File: src/rtl/alu_mul_seq_pkg.sv
// Shared definitions for the execute-stage ALU sequencer: ALUop encodings,
// sequencer state encodings and default sizing.
package alu_mul_seq_pkg;

    localparam int DEFAULT_WIDTH = 32;
    localparam int DEFAULT_CNT_W = 6;

    localparam logic [1:0] ALU_ADD  = 2'b00;
    localparam logic [1:0] ALU_SUB  = 2'b01;
    localparam logic [1:0] ALU_MUL  = 2'b10;
    localparam logic [1:0] ALU_RSUB = 2'b11;

    typedef enum logic [1:0] {
        S_IDLE = 2'b00,
        S_MUL  = 2'b01,
        S_DONE = 2'b10
    } state_t;

endpackage

File: src/rtl/mul_shift_add_dp.sv
// Shift-add multiply datapath: multiplicand, multiplier and accumulator
// registers plus the accumulate adder. Sequencing comes from the top-level
// FSM through the load/step enables.
module mul_shift_add_dp #(
    parameter int WIDTH = 32
) (
    input  logic             clk,
    input  logic             reset,
    input  logic             i_load,
    input  logic             i_step,
    input  logic [WIDTH-1:0] i_mcand,
    input  logic [WIDTH-1:0] i_mplier,
    output logic [WIDTH-1:0] o_acc_next,
    output logic             o_mplier_next_zero
);

    logic [WIDTH-1:0] r_mcand;
    logic [WIDTH-1:0] r_mplier;
    logic [WIDTH-1:0] r_acc;

    // Accumulator value after this step; the top captures it on the final step
    // so the product is available the cycle the sequencer enters DONE.
    always_comb begin
        o_acc_next         = r_acc + (r_mplier[0] ? r_mcand : '0);
        o_mplier_next_zero = (r_mplier[WIDTH-1:1] == '0);
    end

    // Operand/accumulator registers: load clears the accumulator, step shifts.
    always_ff @(posedge clk or posedge reset) begin
        if (reset) begin
            r_mcand  <= '0;
            r_mplier <= '0;
            r_acc    <= '0;
        end else if (i_load) begin
            r_mcand  <= i_mcand;
            r_mplier <= i_mplier;
            r_acc    <= '0;
        end else if (i_step) begin
            r_acc    <= o_acc_next;
            r_mcand  <= r_mcand << 1;
            r_mplier <= r_mplier >> 1;
        end
    end

endmodule

File: src/rtl/alu_mul_seq.sv
// Execute-stage ALU sequencer. Add/sub complete in one cycle; multiply runs
// an iterative shift-add over WIDTH cycles and stalls the pipeline meanwhile.
// Optional feature macro: MUL_EARLY_TERM_EN (finish the multiply as soon as
// the remaining multiplier bits are all zero).
// Handshake: a op is accepted when start is high in IDLE and flush is low;
// done pulses for one cycle when result/flags are valid. While stall is high
// the pipeline holds start and the operands stable.
module alu_mul_seq
    import alu_mul_seq_pkg::*;
#(
    parameter int WIDTH = DEFAULT_WIDTH,
    parameter int CNT_W = DEFAULT_CNT_W
) (
    input  logic             clk,
    input  logic             reset,
    input  logic             start,
    input  logic [1:0]       ALUop,
    input  logic [WIDTH-1:0] in_1,
    input  logic [WIDTH-1:0] in_2,
    input  logic             flush,
    output logic             stall,
    output logic             busy,
    output logic             done,
    output logic [WIDTH-1:0] result,
    output logic             zeroflag,
    output logic             evenflag,
    output logic [1:0]       o_dbg_state
);

    localparam logic [CNT_W-1:0] LP_LAST_CNT = CNT_W'(WIDTH - 1);

    state_t           r_state;
    state_t           w_state_next;
    logic [CNT_W-1:0] r_cnt;
    logic             w_load;
    logic             w_step;
    logic             w_last;
    logic             w_res_load;
    logic [WIDTH-1:0] w_res_val;
    logic [WIDTH-1:0] w_addsub;
    logic [WIDTH-1:0] w_acc_next;
    logic             w_mplier_next_zero;
    logic             w_accept;

    logic [WIDTH-1:0] r_result;
    logic             r_zero;
    logic             r_even;
    logic             r_done;

    mul_shift_add_dp #(.WIDTH(WIDTH)) u_dp (
        .clk                (clk),
        .reset              (reset),
        .i_load             (w_load),
        .i_step             (w_step),
        .i_mcand            (in_1),
        .i_mplier           (in_2),
        .o_acc_next         (w_acc_next),
        .o_mplier_next_zero (w_mplier_next_zero)
    );

    // Single-cycle add/sub path and the end-of-multiply condition.
    always_comb begin
        w_accept = (r_state == S_IDLE) && start && !flush;
        case (ALUop)
            ALU_ADD:            w_addsub = in_1 + in_2;
            ALU_SUB, ALU_RSUB:  w_addsub = in_2 - in_1;
            default:            w_addsub = '0;
        endcase
`ifdef MUL_EARLY_TERM_EN
        w_last = (r_cnt == LP_LAST_CNT) || w_mplier_next_zero;
`else
        w_last = (r_cnt == LP_LAST_CNT);
`endif
    end

    // Next-state and datapath control; flush wins over everything else.
    always_comb begin
        w_state_next = r_state;
        w_load       = 1'b0;
        w_step       = 1'b0;
        w_res_load   = 1'b0;
        w_res_val    = w_addsub;
        case (r_state)
            S_IDLE: begin
                if (w_accept) begin
                    if (ALUop == ALU_MUL) begin
                        w_state_next = S_MUL;
                        w_load       = 1'b1;
                    end else begin
                        w_res_load = 1'b1;
                    end
                end
            end
            S_MUL: begin
                if (flush) begin
                    w_state_next = S_IDLE;
                end else begin
                    w_step = 1'b1;
                    if (w_last) begin
                        w_state_next = S_DONE;
                        w_res_load   = 1'b1;
                        w_res_val    = w_acc_next;
                    end
                end
            end
            // Result was delivered on entry; flush or not, return to IDLE.
            S_DONE:  w_state_next = S_IDLE;
            default: w_state_next = S_IDLE;
        endcase
    end

    // State register.
    always_ff @(posedge clk or posedge reset) begin
        if (reset) r_state <= S_IDLE;
        else       r_state <= w_state_next;
    end

    // Iteration counter: cleared on load, advanced on each multiply step.
    always_ff @(posedge clk or posedge reset) begin
        if (reset)       r_cnt <= '0;
        else if (w_load) r_cnt <= '0;
        else if (w_step) r_cnt <= r_cnt + 1'b1;
    end

    // Registered result, flags and one-cycle done pulse.
    always_ff @(posedge clk or posedge reset) begin
        if (reset) begin
            r_result <= '0;
            r_zero   <= 1'b0;
            r_even   <= 1'b0;
            r_done   <= 1'b0;
        end else begin
            r_done <= w_res_load;
            if (w_res_load) begin
                r_result <= w_res_val;
                r_zero   <= (w_res_val == '0);
                r_even   <= ~w_res_val[0];
            end
        end
    end

    assign stall       = ~reset & ((r_state == S_MUL) |
                         ((r_state == S_IDLE) & start & (ALUop == ALU_MUL)));
    assign busy        = (r_state != S_IDLE);
    assign done        = r_done;
    assign result      = r_result;
    assign zeroflag    = r_zero;
    assign evenflag    = r_even;
    assign o_dbg_state = r_state;

endmodule

File: config.mk
export PLATFORM = asap7
export DESIGN_NAME = alu_mul_seq
export DESIGN_NICKNAME = d
export VERILOG_FILES = /design/src/rtl/alu_mul_seq_pkg.sv /design/src/rtl/mul_shift_add_dp.sv /design/src/rtl/alu_mul_seq.sv
export SDC_FILE = /design/constraint.sdc
export NUM_CORES = 1
export LEC_CHECK = 0
export BUFFER_PORTS_ARGS = -buffer_cell BUFx2_ASAP7_75t_R
export CAP_MARGIN = 10
export CORE_ASPECT_RATIO = 1.4
export CORE_MARGIN = 2.5
export CORE_UTILIZATION = 55
export CORNER = BC
export CTS_CLUSTER_SIZE = 8
export DETAILED_ROUTE_END_ITERATION = 10
export PLACE_DENSITY = 0.76
export RECOVER_POWER = 100
export SYNTH_ARGS = -nofsm -noshare
export SYNTH_HDL_FRONTEND = slang
export SYNTH_SLANG_ARGS = --single-unit
File: constraint.sdc
# times in ps, capacitances in fF
create_clock -name clk -period 895 [get_ports clk]
set_input_delay 89.5 -clock clk [delete_from_list [all_inputs] [get_ports clk]]
set_output_delay 89.5 -clock clk [all_outputs]
set_load 1 [all_outputs]
==> results of run 1 <==
## metrics by stage
stage               worst slack [ps]  total power [W]
floorplan                        335         0.000875
global placement                 247         0.000948
detailed placement               244         0.000953
CTS                              279          0.00127
global route                     188          0.00131
finish                           196          0.00128
## logic make-up (layout without fill, tap and decap cells)
kind of cell | after synthesis | count (layout) | synth area share (%)
flops | 139 | 139 | 26.7
compound gates | 428 | 428 | 26.8
other cells | 1 | 139 | 0.0221
xor+xnor | 151 | 151 | 12.3
buf+inv | 280 | 309 | 8.07
fa+ha+maj | 41 | 41 | 2.76
simple gates | 496 | 496 | 23.4
## registers in the layout, indices dropped and copies added, names as in the netlist, 2 cells and up
register and flops:
o_dbg_state 2, result 32, u_dp.r_acc 32, r_cnt 6
u_dp.r_mcand 32, u_dp.r_mplier 32
## routing by layer
layer | vias up | GRT usage, % | wire, um
M2 | 8649 | 21.3 | 1600
M3 | 1066 | 21.3 | 2560
M6 | 0 | 0 | 0
M5 | 0 | 3.26 | 204
M1 | 5616 | - | -
M7 | - | 0 | 0
M4 | 123 | 2.60 | 545
## cells in the mapped netlist (2+ instances only)
master	n
AND2x2	70
AND3x1	103
AND4x1	17
AND5x1	6
AO211x2	8
AO21x1	95
AO221x1	68
AO22x1	4
AO31x2	4
AO32x1	13
AO33x2	2
AOI211x1	6
AOI21x1	29
AOI221x1	3
AOI22x1	20
BUFx2	107
BUFx3	7
BUFx6f	2
DFFASRHQNx1	139
INVx1	163
MAJx2	40
NAND2x1	58
NAND3x1	6
NOR2x1	79
NOR3x1	15
OA211x2	31
OA21x2	72
OA221x2	2
OA222x2	4
OA22x2	13
OA31x2	8
OAI21x1	32
OAI22x1	11
OR2x2	36
OR3x1	57
OR4x1	36
OR5x1	13
XNOR2x1	4
XNOR2x2	105
XOR2x2	42
## report_power, final
part	internal, W	switching (W)
sequential	0.000293	0.0000778
combinational	0.000307	0.000280
clock	0.000185	0.000134
## worst max-delay path by stage
stage               end  slack, ps
6_report       zeroflag        196
5_1_grt        zeroflag        188
4_1_cts        zeroflag        279
3_5_place_dp   zeroflag        244
3_3_place_gp   zeroflag        247
2_1_floorplan  zeroflag        335
## cell type report
| cell class | instances | share of cell area (%) |
|---|---|---|
| well taps | 164 | 2.21 |
| clock inverters | 14 | 1.40 |
| multi-input cells | 1116 | 59.6 |
| repair buffers | 114 | 3.86 |
| tie cells | 139 | 2.81 |
| flip-flops and latches | 139 | 24.4 |
| inverters | 163 | 3.30 |
| clock buffers | 18 | 2.49 |
==> impl_results.rst, run 1 <==
.. list-table::
   :header-rows: 1

   * - Metric
     - Value
   * - Run status
     - finished with violations
   * - Violations in the final reports
     - max-capacitance violations, max-slew violations
   * - Clock latency reported for the late side of the worst-skew pair
     - 62 ps
   * - Largest cells by area after synthesis
     - DFFASRHQNx1 27%, XNOR2x2 8.5%, AO221x1 5.0%
   * - Arrival time worst endpoint
     - approximately 740 ps
   * - CTS clk-pin slew, worst paths
     - 12 ps
   * - Critical path's most frequent cell
     - AND5x1
   * - Critical path endpoint category
     - flop
   * - Post-route fraction of the period consumed by the critical path
     - 78.1%
   * - Hold Path End
     - result[16]
   * - Number of buffers added for setup after CTS
     - 0
   * - Sequence of cells on the critical path
     - INVx1 > OR3x1 > OR3x1 > INVx1 > NOR2x1 > INVx1 > OA211x2 > AND4x1 > AND3x1 > AND4x1 > AND5x1 > AND5x1 > AND5x1 > AND5x1 > AO32x2
   * - Worst Reg-to-Reg Cells
     - 15
   * - Vias in the first global route
     - around 14000
   * - Power per unit of standard cell area
     - 5910 nW/um^2
   * - Wire length of the first global-routing pass
     - 7.42 mm
   * - CP Max Fanout
     - 58
   * - Post-layout instance area
     - 216 um^2
   * - Num CTS Buffers
     - 17
   * - Global routing usage summed across all routing layers
     - between 10% and 20%
   * - CTS-repair resized insts
     - 0
   * - Fraction of the yosys area taken by sequential cells
     - 26.7%
   * - Reg-to-Reg End
     - zeroflag
   * - Pin count of the biggest net entering global routing
     - 97
   * - IR Drop Worst-Case VDD
     - ~0.0028 V
   * - Width of the die
     - 21.0 um
   * - Setup violation total in the final timing report
     - 0
   * - Total of max-cap violations
     - 5
   * - Total of hold buffers inserted after clock tree synthesis
     - 0
   * - FF+latch area
     - 52.7 um^2
   * - Top FF cell, synth
     - DFFASRHQNx1
   * - WP buf/inv
     - 3
   * - Category of the critical setup timing path
     - flop to flop
   * - Maximum clock frequency
     - 1.43 GHz
   * - Clk sink count
     - 139
   * - Count of inserted antenna diode cells
     - 0
   * - Synthesized flop and latch total
     - 139
   * - Final hold vios
     - 0
   * - Layout-stage area growth over the synthesis result
     - 9.50%
   * - Cells after synthesis
     - 1536
   * - First-pass DRT Iterations
     - 4
   * - Area enclosed by the die boundary
     - 576 um^2
   * - Setup slack of the most critical reg-to-reg path
     - 196 ps
   * - Setup repair after global routing missed its margin
     - false
   * - Max H-tree Level
     - 4
   * - Weighted congestion at the end of routability-driven global placement
     - between 0.6 and 0.7
   * - Setup crit start
     - o_dbg_state[1]
   * - Average routed wire per standard cell
     - ~2.6 um
   * - Hold Crit Class
     - flop to flop
   * - Total standard cell area after synthesis
     - 198 um^2
   * - Number of cells on the worst hold path
     - 1
   * - Crit-path max cell delay
     - 120 ps
   * - Most common library cell in the layout ignoring fill and taps
     - INVx1
   * - Number of distinct library cells after synthesis
     - 46
   * - Final worst hold slack
     - between 40 and 50 ps
   * - Critical Path RT
     - between 900 and 1000 ps
   * - Routed Antenna Nets
     - 0
   * - Final Net Count
     - 1761
   * - Rel. slew slack
     - -48.1%
   * - Share of synthesized registers carrying an async set or reset
     - 100%
   * - Yosys warns
     - 1
   * - Least-Margin Pin Slew
     - 474 ps
   * - Nature of the critical path startpoint
     - flop
   * - Detailed-route via count
     - about 15000
   * - First DRT Iteration DRCs
     - 534
   * - Start point of the worst hold path
     - result[16]
   * - Proportion of layout cells with a drive suffix above 1
     - approximately a third
   * - Area of placed instances
     - 208 um^2
   * - Startpoint of the most critical register-to-register path
     - o_dbg_state[1]
   * - Area fraction of the dominant cell type after synthesis
     - 26.7%
   * - Post-layout util
     - 61.3%
   * - Initial core utilization
     - 56.0%
   * - Io pins
     - 109
   * - Final clock skew
     - 6.26 ps
   * - Average vias per placed instance
     - 8.28
   * - Commonest non-fill, non-tap cells in the layout
     - 163 x INVx1, 139 x DFFASRHQNx1, 139 x TIEHIx1, 113 x BUFx2, 105 x XNOR2x2
   * - Final setup TNS
     - 0 ps
   * - Post-Syn Area per Cell
     - 0.129 um^2
   * - Maximum buffer depth of the clock tree
     - 2
   * - Layout fillers
     - 1845
   * - Footprint of the multi-input gates
     - about 130 um^2
   * - Lkg Pwr
     - roughly 120 nW
   * - Area of the core region
     - 353 um^2
   * - DRC
     - 0
   * - Family with the most delay on the worst path
     - simple AND/OR/NAND/NOR gates
   * - TritonCTS clock tree
     - built
   * - Post-detailed-placement half-perimeter wirelength
     - 3.70 mm
   * - Library cell contributing the largest single delay on the critical path
     - OR3x1
   * - Buffers on Ports
     - 108
   * - Non-filler instance count after layout
     - about 1900
   * - Final worst path period need
     - 699 ps
   * - Max-slew violations
     - between 300 and 400
   * - Row cnt
     - 82
   * - Placed cells
     - ~1800
   * - Die Y
     - between 20 and 30 um
   * - Routed wire length
     - between 4 and 5 mm
   * - GRT Residual Overflow
     - 0
   * - Clock tree root buffer cell
     - BUFx8
   * - Cell type with the largest total area after synthesis
     - DFFASRHQNx1
   * - Critical Path Stages
     - 15
(Power assumes the default switching activity.)
==> run 2: changes to the inputs <==
==> constraint.sdc (replaced) <==
# times in ps, capacitances in fF
create_clock -name clk -period 730 [get_ports clk]
set_input_delay 73 -clock clk [delete_from_list [all_inputs] [get_ports clk]]
set_output_delay 73 -clock clk [all_outputs]
set_load 1 [all_outputs]
==> run 2 against run 1 <==
- the flow still finishes with violations (max-capacitance violations, max-slew violations)
- combinational power increased by 23%
- critical endpoint unchanged
- via count rose by 0.58%
- clock skew grew 1.3 ps
- sequential power rose by 23%
- sequential cell count unchanged
- non-clock buffer count rose by 5
- sequential share of layout area shrank 0.20 points
- first-iteration DRC count increased by 9.6%
- critical path type unchanged
- total power rose by 24%
- critical path depth increased by 1
- routed wire length increased by 1.2%
==> impl_results.rst, run 2 (synthesized netlist as in run 1, its figures left out) <==
.. list-table::
   :header-rows: 1

   * - Metric
     - Value
   * - IR Drop Worst-Case VDD
     - 0.00364 V
   * - Most common library cell in the layout ignoring fill and taps
     - INVx1
   * - Rel. slew slack
     - -66.3%
   * - Final hold vios
     - 0
   * - Global routing usage summed across all routing layers
     - 10.1%
   * - Initial core utilization
     - between 50 and 60%
   * - Width of the die
     - approximately 21 um
   * - Number of buffers added for setup after CTS
     - 0
   * - Clk sink count
     - roughly 140
   * - Setup crit start
     - o_dbg_state[1]
   * - Average vias per placed instance
     - 8.30
   * - Sequence of cells on the critical path
     - INVx1 > OR3x2 > BUFx2 > OR3x1 > INVx1 > NOR2x1 > INVx1 > OA211x2 > AND4x1 > AND3x1 > AND4x1 > AND5x1 > AND5x1 > AND5x1 > AND5x1 > AO32x2
   * - Least-Margin Pin Slew
     - 532 ps
   * - Maximum buffer depth of the clock tree
     - 2
   * - Violations in the final reports
     - max-capacitance violations, max-slew violations
   * - Count of inserted antenna diode cells
     - 0
   * - Critical path's most frequent cell
     - AND5x1
   * - Final setup TNS
     - 0 ps
   * - Setup slack of the most critical reg-to-reg path
     - 120 ps
   * - Num CTS Buffers
     - 17
   * - Layout-stage area growth over the synthesis result
     - 10.4%
   * - Final worst path period need
     - approximately 610 ps
   * - Startpoint of the most critical register-to-register path
     - o_dbg_state[1]
   * - CTS clk-pin slew, worst paths
     - 13 ps
   * - Commonest non-fill, non-tap cells in the layout
     - 163 x INVx1, 139 x DFFASRHQNx1, 139 x TIEHIx1, 113 x BUFx2, 105 x XNOR2x2
   * - FF+latch area
     - approximately 53 um^2
   * - Clock latency reported for the late side of the worst-skew pair
     - 63 ps
   * - Max H-tree Level
     - 4
   * - Run status
     - finished with violations
   * - Post-detailed-placement half-perimeter wirelength
     - 3.71 mm
   * - Proportion of layout cells with a drive suffix above 1
     - between 30% and 40%
   * - Final clock skew
     - 7.55 ps
   * - Layout fillers
     - 1916
   * - CTS-repair resized insts
     - 0
   * - Routed Antenna Nets
     - 0
   * - Worst Reg-to-Reg Cells
     - 16
   * - Crit-path max cell delay
     - 96 ps
   * - Critical path endpoint category
     - flop
   * - WP buf/inv
     - 4
   * - Arrival time worst endpoint
     - 654 ps
   * - Final Net Count
     - 1766
   * - Die Y
     - 27.4 um
   * - Library cell contributing the largest single delay on the critical path
     - BUFx2
   * - DR top layer
     - M5
   * - Area enclosed by the die boundary
     - 576 um^2
   * - Average routed wire per standard cell
     - 2.65 um
   * - Pin count of the biggest net entering global routing
     - 99
   * - Family with the most delay on the worst path
     - simple AND/OR/NAND/NOR gates
   * - Footprint of the multi-input gates
     - 129 um^2
   * - Vias in the first global route
     - 13700
   * - CP Max Fanout
     - 98
   * - Total of hold buffers inserted after clock tree synthesis
     - 0
   * - Wire length on M3
     - about 2.6 mm
   * - Detailed-routing wirelength on M2
     - 1.62 mm
   * - Reg-to-Reg End
     - zeroflag
   * - Io pins
     - 109
   * - Critical Path RT
     - 774 ps
   * - Category of the critical setup timing path
     - flop to flop
   * - First DRT Iteration DRCs
     - roughly 590
   * - Setup repair after global routing missed its margin
     - false
   * - Wire length of the first global-routing pass
     - roughly 7.5 mm
   * - Hold Crit Class
     - input port to flop
   * - Last element of the critical path
     - zeroflag
   * - Critical Path Stages
     - 16
   * - Power per unit of standard cell area
     - approximately 7300 nW/um^2
   * - Row cnt
     - 82
   * - Clock tree root buffer cell
     - BUFx8
   * - Weighted congestion at the end of routability-driven global placement
     - 0.597
   * - Nature of the critical path startpoint
     - flop
   * - First-pass DRT Iterations
     - 6
   * - Area of the core region
     - 353 um^2
   * - DRC
     - 0
   * - Max-slew violations
     - 158
   * - Setup violation total in the final timing report
     - 0
   * - Detailed-route via count
     - around 16000
   * - Maximum clock frequency
     - around 1.6 GHz
   * - Routed wire length
     - 4.97 mm
   * - Final worst hold slack
     - roughly 29 ps
   * - Total of max-cap violations
     - 2
   * - Detail Route M4 WL
     - 585 um
   * - Post-route fraction of the period consumed by the critical path
     - ~84%
   * - Buffers on Ports
     - 108
   * - GRT Residual Overflow
     - 0
   * - TritonCTS clock tree
     - built
   * - Lkg Pwr
     - 123 nW
-- run 2: per-layer routing --
metal,track usage (%),vias up
M7,0,-
M6,0,0
M5,2.48,0
M4,2.69,116
M3,21.7,1151
M2,21.8,8653
M1,-,5623
-- run 2: where the power goes --
part           internal (W)  leakage [nW]  switching (W)
Combinational      0.000375          99.9       0.000345
Sequential         0.000359          15.6      0.0000953
Clock              0.000234          7.22       0.000181
-- run 2: how the worst min path moves through the flow --
stage / start / to / slack [ps] / cells after the start
6_report: in_2[31] / u_dp.r_mplier[31] / 29 / 2
3_5_place_dp: result[23] / result[23] / 40 / 1
3_3_place_gp: result[23] / result[23] / 40 / 1
5_1_grt: in_2[31] / u_dp.r_mplier[31] / 27 / 2
4_1_cts: in_2[31] / u_dp.r_mplier[31] / 26 / 2
2_1_floorplan: result[11] / result[11] / 38 / 1
-- run 2: cell type report --
| cell class | count | area share (%) |
|---|---|---|
| inverter | 163 | 3.27 |
| sequential | 139 | 24.2 |
| clock buffer | 17 | 2.43 |
| clock inverter | 15 | 2.00 |
| multi-input combinational | 1116 | 59.1 |
| tie | 139 | 2.79 |
| timing repair buffer | 119 | 4.04 |
| tap | 164 | 2.19 |
-- run 2: per-stage QoR --
stage                     area, um^2  cells  utilization [%]  power, W  worst slack [ps]
after floorplan                  204   1674                -   0.00107               170
after global placement           209   1840             59.2   0.00116               148
after detailed placement         209   1840             59.2   0.00117               147
after CTS                        218   1872             61.9   0.00158               199
after global routing             218   1872             61.8   0.00163              96.3
final                            218   1872             61.8   0.00159               120
==> run 3: changes to the inputs <==
--- a/config.mk
+++ b/config.mk
@@ -13,7 +13,7 @@
 export CORNER = BC
 export CTS_CLUSTER_SIZE = 8
 export DETAILED_ROUTE_END_ITERATION = 10
-export PLACE_DENSITY = 0.76
+export PLACE_DENSITY = 0.78
 export RECOVER_POWER = 100
 export SYNTH_ARGS = -nofsm -noshare
 export SYNTH_HDL_FRONTEND = slang
==> constraint.sdc (replaced) <==
# times in ps, capacitances in fF
create_clock -name clk -period 490 [get_ports clk]
set_input_delay 49 -clock clk [delete_from_list [all_inputs] [get_ports clk]]
set_output_delay 49 -clock clk [all_outputs]
set_load 1 [all_outputs]
==> run 3 against run 2 <==
- the run still ends with max-capacitance violations, max-slew violations unresolved
- register-to-register slack worse by 100 ps
- critical endpoint unchanged
- routed wire length up 1.5%
- worst setup slack got worse by 100 ps
- largest power group unchanged
==> impl_results.rst, run 3 (synthesized netlist as in run 1, its figures left out) <==
.. list-table::
   :header-rows: 1

   * - Metric
     - Value
   * - Power per unit of standard cell area
     - 10800 nW/um^2
   * - Area enclosed by the die boundary
     - 576 um^2
   * - Final clock skew
     - 6.69 ps
   * - Nature of the critical path startpoint
     - flop
   * - Max H-tree Level
     - 4
   * - Layout-stage area growth over the synthesis result
     - 12.3%
   * - Setup crit start
     - u_dp.r_mplier[0]
   * - Io pins
     - 109
   * - Wire length of the first global-routing pass
     - between 7 and 8 mm
   * - Average routed wire per standard cell
     - 2.63 um
   * - Commonest non-fill, non-tap cells in the layout
     - 163 x INVx1, 139 x DFFASRHQNx1, 139 x TIEHIx1, 121 x BUFx2, 105 x XNOR2x2
   * - Routed Antenna Nets
     - 0
   * - Buffers on Ports
     - 108
   * - Area of the core region
     - about 350 um^2
   * - Total of max-cap violations
     - 1
   * - Library cell contributing the largest single delay on the critical path
     - DFFASRHQNx1
   * - Row cnt
     - between 80 and 90
   * - Num CTS Buffers
     - 17
   * - Clock tree root buffer cell
     - BUFx8
   * - Proportion of layout cells with a drive suffix above 1
     - 36.3%
   * - Pin count of the biggest net entering global routing
     - between 90 and 100
   * - Reg-to-Reg End
     - zeroflag
   * - GRT Residual Overflow
     - 0
   * - Least-Margin Pin Slew
     - 421 ps
   * - Final hold vios
     - 0
   * - Post-detailed-placement half-perimeter wirelength
     - 3.81 mm
   * - Arrival time worst endpoint
     - 518 ps
   * - Violations in the final reports
     - max-capacitance violations, max-slew violations
   * - Maximum buffer depth of the clock tree
     - 2
   * - Critical path's most frequent cell
     - AND5x1
   * - Weighted congestion at the end of routability-driven global placement
     - 0.583
   * - Post-route fraction of the period consumed by the critical path
     - 96.7%
   * - First-pass DRT Iterations
     - 5
   * - Setup slack of the most critical reg-to-reg path
     - roughly 16 ps
   * - Critical path endpoint category
     - flop
   * - Average vias per placed instance
     - a little over 8
   * - CP Max Fanout
     - 39
   * - CTS clk-pin slew, worst paths
     - 17 ps
   * - Final Net Count
     - 1808
   * - Last element of the critical path
     - zeroflag
   * - First DRT Iteration DRCs
     - ~400
   * - Worst Reg-to-Reg Cells
     - 16
   * - Routed wire length
     - 5.04 mm
   * - Setup repair after global routing missed its margin
     - false
   * - Lkg Pwr
     - between 100 and 150 nW
   * - Rel. slew slack
     - -31.7%
   * - Most common library cell in the layout ignoring fill and taps
     - INVx1
   * - Width of the die
     - 21.0 um
   * - Clock latency reported for the late side of the worst-skew pair
     - 63 ps
   * - Final worst path period need
     - approximately 470 ps
   * - Run status
     - finished with violations
   * - Maximum clock frequency
     - 2.11 GHz
   * - TritonCTS clock tree
     - built
   * - Detailed-route via count
     - around 16000
   * - WP buf/inv
     - 2
   * - Crit-path max cell delay
     - 49 ps
   * - Number of buffers added for setup after CTS
     - 0
   * - DRC
     - 0
   * - Max-slew violations
     - 100
   * - Critical Path Stages
     - 16
   * - IR Drop Worst-Case VDD
     - 0.00557 V
   * - Final worst hold slack
     - ~2.3 ps
   * - Clk sink count
     - 139
   * - Critical Path RT
     - 534 ps
   * - Count of inserted antenna diode cells
     - 0
   * - Hold Crit Class
     - input port to flop
   * - Vias in the first global route
     - between 10000 and 15000
   * - Initial core utilization
     - between 50% and 60%
   * - Category of the critical setup timing path
     - flop to flop
   * - Final setup TNS
     - 0 ps
   * - Die Y
     - between 20 and 30 um
   * - Startpoint of the most critical register-to-register path
     - u_dp.r_mplier[0]
   * - Setup violation total in the final timing report
     - 0
   * - Sequence of cells on the critical path
     - BUFx6f > BUFx3 > NOR2x1 > XNOR2x2 > AND2x2 > NAND2x1 > AO21x1 > NAND2x1 > AO32x1 > AOI221x1 > XNOR2x2 > AOI22x1 > AND5x1 > AND5x1 > AND5x1 > AO32x2
   * - Family with the most delay on the worst path
     - simple AND/OR/NAND/NOR gates
   * - Global routing usage summed across all routing layers
     - 10.2%
   * - Post-layout util
     - about 63%
==> run 3: metal layers <==
metal / track usage, % / wire [um] / share of wire [%] / vias to the layer above
M1: - / - / - / 5711
M5: 2.83 / 178 / 3.5 / 0
M7: 0 / 0 / 0 / -
M6: 0 / 0 / 0 / 0
M4: 3.07 / 612 / 12 / 129
M3: 22.2 / 2660 / 53 / 1134
M2: 21.3 / 1590 / 32 / 8776
==> run 3: layout make-up <==
cell class	count	area [um^2]
Fill cell	1811	131
Clock buffer	17	5.31
Clock inverter	15	4.20
Inverter	163	7.13
Tie cell	139	6.08
Multi-Input combinational cell	1116	129
Timing Repair Buffer	161	12.7
Tap cell	164	4.78
Sequential cell	139	52.7
==> run 3: what timing repair did <==
action	in CTS	in global routing
endpoints found under the setup margin	0	0
endpoints found under the hold margin	4	0
resized for setup	0	0
hold buffers	1	0
==> run 3: through the flow <==
step           instance area (um^2)  std cells  power, W  setup WS [ps]
6_report                        222       1914   0.00238           15.9
5_1_grt                         222       1914   0.00245           17.4
3_3_place_gp                    213       1881   0.00175           13.7
3_5_place_dp                    213       1881   0.00176           9.56
4_1_cts                         222       1914   0.00238           27.0
2_1_floorplan                   204       1674   0.00161          0.665
==> run 3: worst min-delay path by stage <==
| stage | from | to | slack [ps] | cells past startpoint |
|---|---|---|---|---|
| floorplan | result[11] | result[11] | 38 | 1 |
| global placement | result[11] | result[11] | 40 | 1 |
| detailed placement | result[23] | result[23] | 40 | 1 |
| CTS | in_2[30] | u_dp.r_mplier[30] | 2 | 2 |
| global route | in_2[18] | u_dp.r_mplier[18] | 1 | 2 |
| finish | in_2[18] | u_dp.r_mplier[18] | 2 | 2 |
==> run 3: power breakdown <==
part | internal (W) | total (W) | leakage (nW) | switching [W]
clock network | 0.000347 | 0.000615 | 7.19 | 0.000268
registers | 0.000533 | 0.000665 | 15.6 | 0.000132
logic | 0.000572 | 0.00110 | 104 | 0.000533
